### src/rtl/siren_pkg.sv
// rtl/siren_pkg.sv - shared types, constants and lamp decode for the siren light-bar generator
// Contents:
//   mode_t        2-bit mode encoding (OFF, ALTERNATE, STROBE, CHASE)
//   STEPS_PER_FRAME / STEP_W  sequencer geometry
//   lamp_pattern  lamp vector for a given mode, step and lamp count (up to MAX_LAMPS)
package siren_pkg;

  localparam int STEPS_PER_FRAME = 8;
  localparam int STEP_W          = 3;
  localparam int MAX_LAMPS       = 16;

  typedef enum logic [1:0] {
    MODE_OFF    = 2'd0,
    MODE_ALT    = 2'd1,
    MODE_STROBE = 2'd2,
    MODE_CHASE  = 2'd3
  } mode_t;

  // Even lamp indices form the red group, odd indices the blue group.
  // Bits at or above n are always 0.
  function automatic logic [MAX_LAMPS-1:0] lamp_pattern(input mode_t m,
                                                        input logic [STEP_W-1:0] s,
                                                        input int n);
    logic [MAX_LAMPS-1:0] even_m;
    logic [MAX_LAMPS-1:0] odd_m;
    logic [MAX_LAMPS-1:0] r;
    even_m = '0;
    odd_m  = '0;
    r      = '0;
    for (int i = 0; i < MAX_LAMPS; i++) begin
      if (i < n) begin
        if ((i % 2) == 0) even_m[i] = 1'b1;
        else              odd_m[i]  = 1'b1;
      end
    end
    case (m)
      // s[2] selects the second half of the frame (steps 4..7)
      MODE_ALT:    r = s[2] ? odd_m : even_m;
      // strobe flashes on the even steps of each half
      MODE_STROBE: if (!s[0]) r = s[2] ? odd_m : even_m;
      // step never exceeds 7, so lamps 8+ stay dark when n > 8
      MODE_CHASE: begin
        for (int i = 0; i < MAX_LAMPS; i++) begin
          if (i < n && (int'(s) % n) == i) r[i] = 1'b1;
        end
      end
      default:     r = '0;
    endcase
    return r;
  endfunction

endpackage

### src/rtl/siren_prescaler.sv
// rtl/siren_prescaler.sv - step-rate prescaler for the siren pattern sequencer
// Ports:
//   clk_in  in   1  clock
//   rst_n   in   1  asynchronous active-low reset
//   enb     in   1  count enable; counter holds while low
//   clear   in   1  force counter to 0 (frame restart), overrides counting
//   tick    out  1  high on the last count of each step while enabled
module siren_prescaler #(
  parameter int STEP_DIV = 15625000
) (
  input  logic clk_in,
  input  logic rst_n,
  input  logic enb,
  input  logic clear,
  output logic tick
);

  localparam int                CNT_W = (STEP_DIV > 1) ? $clog2(STEP_DIV) : 1;
  localparam logic [CNT_W-1:0]  LAST  = CNT_W'(STEP_DIV - 1);

  logic [CNT_W-1:0] count;

  assign tick = enb && (count == LAST);

  always_ff @(posedge clk_in or negedge rst_n) begin
    if (!rst_n) begin
      count <= '0;
    end else if (clear) begin
      count <= '0;
    end else if (enb) begin
      count <= tick ? '0 : count + CNT_W'(1);
    end
  end

endmodule

### src/rtl/siren_pattern_gen.sv
// rtl/siren_pattern_gen.sv - multi-lamp siren light-bar pattern generator
// Ports:
//   clk_in       in   1          clock
//   rst_n        in   1          asynchronous active-low reset
//   enb          in   1          run enable; low freezes sequencer and blanks lamps
//   mode         in   2          requested mode (0 OFF, 1 ALT, 2 STROBE, 3 CHASE)
//   lamp         out  NUM_LAMPS  registered lamp drive, 1 = lit
//   step         out  3          current step 0..7
//   frame_pulse  out  1          one-cycle pulse on step wrap 7->0
//   mode_active  out  2          mode currently applied
module siren_pattern_gen
  import siren_pkg::*;
#(
  parameter int STEP_DIV  = 15625000,
  parameter int NUM_LAMPS = 4
) (
  input  logic                 clk_in,
  input  logic                 rst_n,
  input  logic                 enb,
  input  logic [1:0]           mode,
  output logic [NUM_LAMPS-1:0] lamp,
  output logic [STEP_W-1:0]    step,
  output logic                 frame_pulse,
  output logic [1:0]           mode_active
);

  localparam logic [STEP_W-1:0] LAST_STEP = STEP_W'(STEPS_PER_FRAME - 1);

  mode_t                mode_q, mode_nxt, req;
  logic [STEP_W-1:0]    step_q, step_nxt;
  logic                 tick, clear, fp_nxt;
  logic [MAX_LAMPS-1:0] pat;
  logic [NUM_LAMPS-1:0] lamp_nxt;
  logic                 unused_pat;

  siren_prescaler #(.STEP_DIV(STEP_DIV)) u_prescaler (
    .clk_in (clk_in),
    .rst_n  (rst_n),
    .enb    (enb),
    .clear  (clear),
    .tick   (tick)
  );

  // Mode application: a safety blank acts at once, a start from OFF restarts
  // the frame, anything else waits for the frame boundary.
  always_comb begin
    req      = mode_t'(mode);
    mode_nxt = mode_q;
    step_nxt = step_q;
    clear    = 1'b0;
    fp_nxt   = tick && (step_q == LAST_STEP);
    if (enb) begin
      if (req == MODE_OFF && mode_q != MODE_OFF) begin
        mode_nxt = MODE_OFF;
        if (tick) step_nxt = step_q + STEP_W'(1);
      end else if (mode_q == MODE_OFF && req != MODE_OFF) begin
        mode_nxt = req;
        step_nxt = '0;
        clear    = 1'b1;
      end else if (tick) begin
        step_nxt = step_q + STEP_W'(1);
        if (step_q == LAST_STEP) mode_nxt = req;
      end
    end
  end

  always_comb begin
    pat      = lamp_pattern(mode_q, step_q, NUM_LAMPS);
    lamp_nxt = enb ? pat[NUM_LAMPS-1:0] : '0;
  end

  assign unused_pat = ^pat;

  always_ff @(posedge clk_in or negedge rst_n) begin
    if (!rst_n) begin
      step_q      <= '0;
      mode_q      <= MODE_OFF;
      lamp        <= '0;
      frame_pulse <= 1'b0;
    end else begin
      step_q      <= step_nxt;
      mode_q      <= mode_nxt;
      lamp        <= lamp_nxt;
      frame_pulse <= fp_nxt;
    end
  end

  assign step        = step_q;
  assign mode_active = mode_q;

endmodule

### config.mk
export PLATFORM = ihp-sg13g2
export DESIGN_NAME = siren_pattern_gen
export DESIGN_NICKNAME = d
export VERILOG_FILES = /design/src/rtl/siren_pkg.sv /design/src/rtl/siren_prescaler.sv /design/src/rtl/siren_pattern_gen.sv
export SDC_FILE = /design/constraint.sdc
export NUM_CORES = 1
export LEC_CHECK = 0
export BUFFER_PORTS_ARGS = -buffer_cell sg13g2_buf_2
export CAP_MARGIN = 20
export CORE_UTILIZATION = 45
export DETAILED_ROUTE_END_ITERATION = 6
export HOLD_SLACK_MARGIN = 0.12
export PLACE_DENSITY = 0.61
export REMOVE_ABC_BUFFERS = 1
export SKIP_LAST_GASP = 1
export SLEW_MARGIN = 10
export SYNTH_ARGS = -nofsm -noshare
export SYNTH_HDL_FRONTEND = slang
export SYNTH_SLANG_ARGS = --single-unit
### constraint.sdc
create_clock -name clk_in -period 1.85 [get_ports clk_in]
set_clock_uncertainty 0.2 [all_clocks]
set_input_delay 0.0925 -clock clk_in [delete_from_list [all_inputs] [get_ports clk_in]]
set_output_delay 0.0925 -clock clk_in [all_outputs]
set_load 0.1 [all_outputs]
==> results of run 1 <==
## sequential cells by signal, summed over array words and instances (netlist names)
signal / cells
mode_active: 2
frame_pulse: 1
u_prescaler.count: 24
lamp: 4
step: 3
## cell type report
type                    instances  area share [%]
clock inverters                 6           0.894
repair buffers                 31            8.10
flip-flops and latches         34            45.6
inverters                      14            2.09
multi-input cells             144            39.7
clock buffers                   9            3.58
## metal layers
metal   share of wire, %  wire length, um  vias to the layer above
Metal1                 -                -                      772
Metal4               1.2               65                        0
Metal2                57             3080                      679
Metal5                 0                0                        -
Metal3                42             2280                       16
## worst register-to-register path: cells and delay by family, from the launching register on
kind | cells | stage delay (ns)
flops | 1 | 0.25
xor+xnor | 1 | 0.15
simple gates | 4 | 0.96
## through the flow
| stage | total power (uW) | cell area [um^2] |
|---|---|---|
| final | 1860 | 3650 |
| after global routing | 1940 | 3650 |
| after CTS | 1860 | 3650 |
| after detailed placement | 1500 | 3410 |
| after global placement | 1480 | 3410 |
| after floorplan | 1410 | 3190 |
## cell families (layout without fill, tap and decap cells)
kind of cell              Yosys count  after routing  synth area share (%)
buffers and inverters              19             60                  4.24
muxes                               4              4                  2.23
AOI/OAI and AO/OA                  20             20                  5.85
and+or+nand+nor                   101            101                  28.0
xor gates and xnor gates           19             19                  8.47
DFF                                34             34                  51.2
## power by group
group | switching (uW) | internal (uW)
Combinational | 189 | 99.2
Sequential | 79.6 | 1130
Clock | 175 | 188
Total | 444 | 1410
## worst max-delay path by stage
stage / from / to
3_5_place_dp: u_prescaler.count[2] / u_prescaler.count[23]
5_1_grt: enb / u_prescaler.count[23]
3_3_place_gp: u_prescaler.count[2] / u_prescaler.count[23]
6_report: enb / u_prescaler.count[23]
2_1_floorplan: u_prescaler.count[2] / u_prescaler.count[20]
4_1_cts: enb / u_prescaler.count[23]
## synth_stat cells
library cell,instances
and4_1,4
a21oi_1,8
nand2b_1,6
nor4_1,4
dfrbpq_1,34
or4_1,1
o21ai_1,9
inv_1,14
nor3_1,8
a21oi_2,1
buf_2,1
nand4_1,8
buf_4,1
and3_1,1
or3_1,1
nor4_2,2
buf_1,2
nor2b_1,1
or2_2,1
a22oi_1,2
and2_1,3
xor2_1,4
or2_1,2
nand2_1,16
mux2_1,4
buf_8,1
nor2_1,34
xnor2_1,15
nand3b_1,1
nand3_1,8
## repair_timing
| action | in CTS | in global routing |
|---|---|---|
| endpoints found under the hold margin | 22 | 0 |
| setup endpoints to repair | 0 | 1 |
| hold buffers | 5 | 0 |
==> metrics.csv, run 1 <==
stage;metric;value;unit
yosys;Yosys warning total;1;
yosys;Netlist Area Pre-Place;0.00326;mm^2
sta;setup TNS;0;ns
min_path;Min-Delay Startpoint;u_prescaler.count[23];
global_routing;Global Route Usage Sum;5.74;%
routing;via count;1467;
clock_network;H-tree depth;3;
layout;Sequential cell area;0.00167;mm^2
sta;final setup fails;0;
routing;Routed Wire Length;5430;um
setup_path;CP Class;input port to register;
global_routing;total gr overflow;0;
global_routing;vias in the first global route;1501;
routing;Detail Route Antenna Nets;0;
clock_network;Skew-Pair Late Insertion Delay;0.22;ns
setup_path;CP startpoint kind;input port;
yosys;main area contributors after synthesis;dfrbpq_1 51%, nor2_1 7.6%, xnor2_1 6.7%;
layout;Non-Filler Instances;238;
yosys;post-synthesis sequential area ratio;51.2;%
yosys;Cells after Synth;197;
setup_path;reg2reg start;u_prescaler.count[2];
global_routing;grt Metal4 use;0;%
floorplan;site row count;22;
clock_network;post-CTS setup repair buffer count;0;
layout;most frequent cells in the layout;34 x nor2_1, 34 x dfrbpq_1, 20 x inv_1, 16 x nand2_1, 15 x xnor2_1;
setup_path;Worst Path Arrival;1.64;ns
sta;Final WS setup;0.107;ns
setup_path;Max FO, Critical Path;8;
floorplan;Placeable Area;0.00703;mm^2
clock_network;CTS Sinks;34;
global_routing;GRT Metal3 Usage;8.51;%
floorplan;I/O pins;15;
place;Post-DP HPWL;4150;um
sta;RSZ-0062 raised after global routing;no;
setup_path;Crit path depth;7;
setup_path;CP endpoint kind;register;
global_routing;first-pass GRT wire length;8980;um
floorplan;Die Height;120;um
sta;count of final max-slew check failures;0;
sta;max_slew headroom;84.4;%
setup_path;crit-path cells;dlygate4sd3_1 -> buf_2 -> and4_1 -> nand4_1 -> nor4_1 -> xnor2_1 -> nor2_1;
power_and_ir_drop;worst vdd ir;2.48;mV
layout;Filler cells;420;
global_routing;GR peak layer;Metal2;
place;pre-CTS setup slack;0.208;ns
job;max cap viols;0;
setup_path;crit-path max cell delay;0.35;ns
clock_network;clk slew on worst S/H paths;0.04;ns
min_path;Hold WC Path Type;register to register;
sta;min Tclk post-route;1.74;ns
layout;Area Overhead vs Synth;12.2;%
power_and_ir_drop;PwrDens;508;mW/mm^2
layout;multi-input logic area;0.00145;mm^2
layout;share of layout cells above drive strength 1;11.3;%
sta;Final Hold Viols;0;
yosys;post-synth cell types;30;
power_and_ir_drop;Pleak;0.221;uW
place;IO Port Bufs;14;
yosys;post-synth top area share;51.2;%
clock_network;cts bufs inserted;9;
sta;max-fanout violation count;0;
routing;DRC Markers;0;
setup_path;required time at the worst-slack endpoint;1.75;ns
setup_path;R2R depth;5;
yosys;Synth Area per Inst;16.5;um^2
routing;DR vias/cell;6.16;
floorplan;Die Wd;120;um
clock_network;Max Buffers Root-to-Sink;2;
sta;fmax;574;MHz
setup_path;critical path's top delay family;simple AND/OR/NAND/NOR gates;
yosys;Yosys top cell by area;dfrbpq_1;
setup_path;flop2flop setup slack;0.18;ns
min_path;worst hold path stage count;2;
yosys;#FFs+latches synth;34;
floorplan;initial core utilization;46.3;%
routing;Pre-antenna DRT Iters;4;
setup_path;Reg-to-Reg End;u_prescaler.count[23];
clock_network;clock root buffer;buf_4;
setup_path;buffers and inverters on the worst path;2;
place;routability cong.;0.448;
global_routing;largest net degree at the start of global routing;9;
sta;Slew @ Worst Pin;0.391;ns
floorplan;die area;0.0144;mm^2
layout;ANT cells;0;
place;Cells after DPL;218;
sta;fin crit share;94.2;%
clock_network;post-cts sizing count;0;
sta;Hold WS;0.123;ns
clock_network;CTS tree;done;
routing;drt wl/cell;22.8;um
global_routing;global routing usage on Metal2;15.3;%
global_routing;initial antenna violation count;0;
layout;Core Util, Final;52.0;%
routing;initial DRC count;114;
layout;NumNets Final;239;
setup_path;CP max stage cell;dlygate4sd3_1;
min_path;Hold Path Sink;u_prescaler.count[23];
floorplan;number of tapcells;0;
run_status;status;completed;
Note: power is estimated with default switching activity, not from simulation.
==> run 2, diff against run 1 <==
--- a/config.mk
+++ b/config.mk
@@ -10,8 +10,8 @@
 export CORE_UTILIZATION = 45
 export DETAILED_ROUTE_END_ITERATION = 6
 export HOLD_SLACK_MARGIN = 0.12
+export MAX_ROUTING_LAYER = Metal4
 export PLACE_DENSITY = 0.61
-export REMOVE_ABC_BUFFERS = 1
 export SKIP_LAST_GASP = 1
 export SLEW_MARGIN = 10
 export SYNTH_ARGS = -nofsm -noshare
==> metrics.csv, run 2 (synthesis gave the netlist of run 1 again) <==
stage;metric;value;unit
run_status;status;completed;
setup_path;CP startpoint kind;register;
global_routing;initial antenna violation count;0;
routing;Routed Wire Length;5570;um
setup_path;buffers and inverters on the worst path;1;
routing;drt wl/cell;22.5;um
layout;Filler cells;397;
routing;Detail Route Antenna Nets;0;
power_and_ir_drop;overall power;1900;uW
setup_path;crit-path max cell delay;0.38;ns
job;max cap viols;0;
sta;count of final max-slew check failures;0;
setup_path;Critical Path Start;u_prescaler.count[2];
global_routing;total gr overflow;0;
setup_path;R2R depth;5;
floorplan;Placeable Area;0.00703;mm^2
layout;Core Util, Final;54.2;%
global_routing;first-pass GRT wire length;8880;um
place;Post-DP HPWL;3970;um
setup_path;Max FO, Critical Path;7;
setup_path;Worst Path Arrival;1.68;ns
floorplan;site row count;22;
clock_network;clk slew on worst S/H paths;0.04;ns
clock_network;H-tree depth;3;
setup_path;reg2reg start;u_prescaler.count[2];
routing;initial DRC count;99;
setup_path;Crit path depth;5;
routing;via count;1529;
sta;fin crit share;95.9;%
min_path;Hold WC Path Type;register to register;
layout;largest register by flop count;u_prescaler.count;
power_and_ir_drop;Pleak;0.217;uW
floorplan;die area;0.0144;mm^2
sta;final setup fails;0;
clock_network;CTS tree;done;
routing;DRC Markers;0;
layout;max reg flops;24;
sta;max_slew headroom;83.7;%
setup_path;Worst setup endpoint;mode_active[0];
clock_network;Skew-Pair Late Insertion Delay;0.22;ns
clock_network;CTS Sinks;34;
layout;Area Overhead vs Synth;16.9;%
layout;share of layout cells above drive strength 1;14.1;%
sta;min Tclk post-route;1.77;ns
floorplan;Die Wd;120;um
floorplan;number of tapcells;0;
layout;ANT cells;0;
sta;fmax;563;MHz
sta;Slew @ Worst Pin;0.408;ns
place;routability cong.;0.546;
setup_path;CP max stage cell;dlygate4sd3_1;
layout;commonest non-fill, non-tap cell in the layout;nor2_1;
layout;most frequent cells in the layout;33 x nor2_1, 30 x dfrbpq_1, 20 x inv_1, 16 x nand2_1, 16 x buf_2;
setup_path;CP endpoint kind;register;
clock_network;Max Buffers Root-to-Sink;2;
place;IO Port Bufs;14;
power_and_ir_drop;worst vdd ir;2.71;mV
power_and_ir_drop;PwrDens;499;mW/mm^2
setup_path;CP Class;register to register;
sta;Hold WS;0.121;ns
setup_path;Reg-to-Reg End;mode_active[0];
routing;DR vias/cell;6.17;
clock_network;cts bufs inserted;9;
routing;Pre-antenna DRT Iters;4;
setup_path;critical path's top delay family;simple AND/OR/NAND/NOR gates;
yosys;Syn Nets;202;
setup_path;required time at the worst-slack endpoint;1.76;ns
global_routing;largest net degree at the start of global routing;9;
global_routing;vias in the first global route;1448;
floorplan;Die Height;120;um
floorplan;I/O pins;15;
setup_path;flop2flop setup slack;0.08;ns
global_routing;Global Route Usage Sum;7.87;%
sta;Final Hold Viols;0;
clock_network;clock root buffer;buf_4;
layout;NumNets Final;249;
setup_path;crit-path cells;and4_1 -> and4_2 -> nand3_1 -> mux2_1 -> dlygate4sd3_1;
floorplan;initial core utilization;46.3;%
sta;max-fanout violation count;0;
==> run 2: how the worst min path moves through the flow <==
stage                          start               endpoint  slack, ns  cells past startpoint
3_5_place_dp   u_prescaler.count[15]  u_prescaler.count[15]       0.11                      2
4_1_cts        u_prescaler.count[15]  u_prescaler.count[15]       0.13                      2
3_3_place_gp   u_prescaler.count[15]  u_prescaler.count[15]        0.1                      2
2_1_floorplan                    enb                lamp[0]      -0.02                      2
6_report       u_prescaler.count[15]  u_prescaler.count[15]       0.12                      2
5_1_grt        u_prescaler.count[15]  u_prescaler.count[15]       0.14                      2
==> run 2: timing repair <==
| action | 4_1_cts | 5_1_grt |
|---|---|---|
| resized for setup | 0 | 6 |
| hold endpoints to repair | 23 | 0 |
| hold buffers | 12 | 0 |
| setup buffers | 0 | 5 |
| endpoints found under the setup margin | 0 | 2 |
==> run 2: per-layer routing <==
metal	vias up	GRT usage (%)	routed length, um
Metal2	709	16.3	3280
Metal4	0	0	91
Metal5	-	-	0
Metal1	791	-	-
Metal3	29	7.42	2200
==> run 2: worst register-to-register path, stage by stage, from the launching register on <==
cell           delay (ns)
dfrbpq_1             0.24
and4_1               0.28
and4_2               0.24
nand3_1              0.16
mux2_1               0.16
dlygate4sd3_1        0.38
==> run 2: per-stage QoR <==
| stage | setup TNS, ns | std cells | setup WS [ns] | cell area (um^2) |
|---|---|---|---|---|
| after floorplan | 0 | 197 | 0.494 | 3260 |
| after global placement | 0 | 216 | 0.264 | 3400 |
| after detailed placement | 0 | 216 | 0.200 | 3400 |
| after CTS | 0 | 243 | 0.0188 | 3760 |
| after global routing | -0.00533 | 248 | -0.00533 | 3800 |
| final | 0 | 248 | 0.0752 | 3800 |
==> run 2: report_power, final <==
| part | switching (uW) | internal (uW) |
|---|---|---|
| sequential | 78.5 | 1130 |
| combinational | 193 | 136 |
| clock | 173 | 188 |
==> run 2: layout make-up <==
| type | count | area (um^2) | share of cell area, % |
|---|---|---|---|
| Multi-Input combinational cell | 144 | 1460 | 38.3 |
| Clock inverter | 6 | 32.7 | 0.858 |
| Timing Repair Buffer | 41 | 435 | 11.4 |
| Inverter | 14 | 76.2 | 2.00 |
| Sequential cell | 34 | 1670 | 44.0 |
| Clock buffer | 9 | 131 | 3.43 |
==> run 3, diff against run 2 <==
--- a/config.mk
+++ b/config.mk
@@ -7,11 +7,11 @@
 export LEC_CHECK = 0
 export BUFFER_PORTS_ARGS = -buffer_cell sg13g2_buf_2
 export CAP_MARGIN = 20
-export CORE_UTILIZATION = 45
+export CORE_UTILIZATION = 46
 export DETAILED_ROUTE_END_ITERATION = 6
 export HOLD_SLACK_MARGIN = 0.12
 export MAX_ROUTING_LAYER = Metal4
-export PLACE_DENSITY = 0.61
+export PLACE_DENSITY = 0.62
 export SKIP_LAST_GASP = 1
 export SLEW_MARGIN = 10
 export SYNTH_ARGS = -nofsm -noshare
==> metrics.csv, run 3 (synthesis gave the netlist of run 1 again) <==
stage;metric;value;unit
clock_network;CTS Sinks;34;
global_routing;largest net degree at the start of global routing;9;
sta;max_slew headroom;83.7;%
routing;Routed Wire Length;5500;um
setup_path;CP Class;input port to register;
setup_path;Worst Path Arrival;1.70;ns
floorplan;Die Height;119;um
min_path;Min-Delay Startpoint;u_prescaler.count[1];
power_and_ir_drop;worst vdd ir;3.92;mV
global_routing;total gr overflow;0;
sta;min Tclk post-route;1.79;ns
sta;final setup fails;0;
floorplan;number of tapcells;0;
floorplan;site row count;21;
routing;Metal3 Routed Length;2520;um
setup_path;Max FO, Critical Path;8;
place;Cells after DPL;215;
clock_network;H-tree depth;3;
sta;fin crit share;96.7;%
global_routing;initial antenna violation count;0;
run_status;status;completed;
setup_path;crit-path max cell delay;0.38;ns
floorplan;die area;0.0142;mm^2
layout;commonest non-fill, non-tap cell in the layout;dfrbpq_1;
routing;drt wl/cell;23.1;um
setup_path;reg2reg start;u_prescaler.count[7];
setup_path;CP startpoint kind;input port;
layout;Filler cells;375;
sta;Slew @ Worst Pin;0.410;ns
routing;DR vias/cell;6.25;
global_routing;Global Route Usage Sum;8.22;%
sta;count of final max-slew check failures;0;
floorplan;I/O pins;15;
setup_path;CP max stage cell;dlygate4sd3_1;
sta;Final Hold Viols;0;
routing;Metal2 wire length;2720;um
setup_path;CP endpoint kind;register;
global_routing;first-pass GRT wire length;9110;um
layout;NumNets Final;239;
layout;multi-input logic area;0.00146;mm^2
min_path;Hold WC Path Type;register to register;
clock_network;clock root buffer;buf_4;
setup_path;required time at the worst-slack endpoint;1.76;ns
setup_path;Reg-to-Reg End;mode_active[1];
routing;DRC Markers;0;
layout;Sequential cell area;0.00167;mm^2
clock_network;CTS tree;done;
routing;Metal4 WL;252;um
sta;max-fanout violation count;0;
layout;Non-Filler Instances;238;
clock_network;cts bufs inserted;9;
setup_path;crit-path cells;dlygate4sd3_1 -> buf_2 -> and4_2 -> and4_2 -> nand3_1 -> mux2_1 -> dlygate4sd3_1;
clock_network;clk slew on worst S/H paths;0.04;ns
floorplan;Die Wd;119;um
floorplan;Placeable Area;0.00663;mm^2
yosys;Syn Nets;202;
power_and_ir_drop;Pleak;0.198;uW
layout;share of layout cells above drive strength 1;13.4;%
setup_path;flop2flop setup slack;0.09;ns
setup_path;critical path's top delay family;buffers and inverters;
min_path;Hold Path Sink;u_prescaler.count[1];
routing;via count;1488;
place;IO Port Bufs;14;
routing;Pre-antenna DRT Iters;4;
sta;setup TNS;0;ns
place;pre-CTS setup slack;0.214;ns
layout;most frequent cells in the layout;34 x dfrbpq_1, 33 x nor2_1, 20 x inv_1, 16 x nand2_1, 16 x buf_2;
layout;Area Overhead vs Synth;12.8;%
job;max cap viols;0;
setup_path;R2R depth;6;
layout;ANT cells;0;
place;Post-DP HPWL;4010;um
place;routability cong.;0.553;
layout;max reg flops;24;
global_routing;vias in the first global route;1571;
sta;fmax;559;MHz
floorplan;initial core utilization;49.1;%
power_and_ir_drop;PwrDens;507;mW/mm^2
sta;Final WS setup;0.0603;ns
clock_network;Max Buffers Root-to-Sink;2;
layout;largest register by flop count;u_prescaler.count;
routing;Detail Route Antenna Nets;0;
routing;initial DRC count;55;
setup_path;buffers and inverters on the worst path;3;
min_path;worst hold path stage count;1;
clock_network;Skew-Pair Late Insertion Delay;0.23;ns
## run 3: cell count changes in the layout (fill, tap and decap cells not counted), sizes merged
cell and delta:
buf -4, dlygate4sd3 -6
## run 3: final cells by class
class | count | share of cell area, %
repair buffers | 31 | 8.40
inverters | 14 | 2.08
clock inverters | 6 | 0.889
flip-flops and latches | 34 | 45.4
clock buffers | 9 | 3.56
multi-input cells | 144 | 39.7
## run 3: how the worst max path moves through the flow
stage                          startpoint               endpoint  cells past startpoint
global placement     u_prescaler.count[2]  u_prescaler.count[22]                      6
floorplan                         step[0]         mode_active[1]                      4
detailed placement   u_prescaler.count[2]  u_prescaler.count[22]                      6
CTS                                   enb         mode_active[1]                      7
global route        u_prescaler.count[12]         mode_active[1]                      6
finish                                enb         mode_active[1]                      7
## run 3: worst reg2reg max path: cells and delay by family (launching register included)
kind | cells | stage delay, ns
flip-flops | 1 | 0.21
multiplexers | 1 | 0.16
buffers and inverters | 1 | 0.38
AND/OR/NAND/NOR | 4 | 0.70
## run 3: power by group
group          switching (uW)  internal [uW]
Clock                     183            188
Combinational             185            103
Sequential               75.8           1130
Total                     444           1420
## run 3: what timing repair did
item | CTS | global route
setup buffers | 0 | 2
hold buffers | 6 | 0
endpoints found under the hold margin | 24 | 0
gates resized for setup | 0 | 3
endpoints found under the setup margin | 0 | 1
## run 3: layer usage
layer   track usage [%]  vias to the layer above  part of all wire, %
Metal1                -                      776                    -
Metal2             14.7                      660                   50
Metal3             9.50                       52                   46
Metal4                0                        0                  4.6
Metal5                -                        -                    0
## run 3: through the flow
| stage | instance area [um^2] | total power [uW] | hold WS, ns | utilization, % |
|---|---|---|---|---|
| global placement | 3390 | 1480 | 0.0897 | 51.1 |
| floorplan | 3260 | 1410 | -0.0244 | - |
| CTS | 3650 | 1870 | 0.124 | 55.1 |
| global route | 3670 | 1950 | 0.155 | 55.4 |
| finish | 3670 | 1860 | 0.124 | 55.4 |
| detailed placement | 3390 | 1490 | 0.105 | 51.1 |
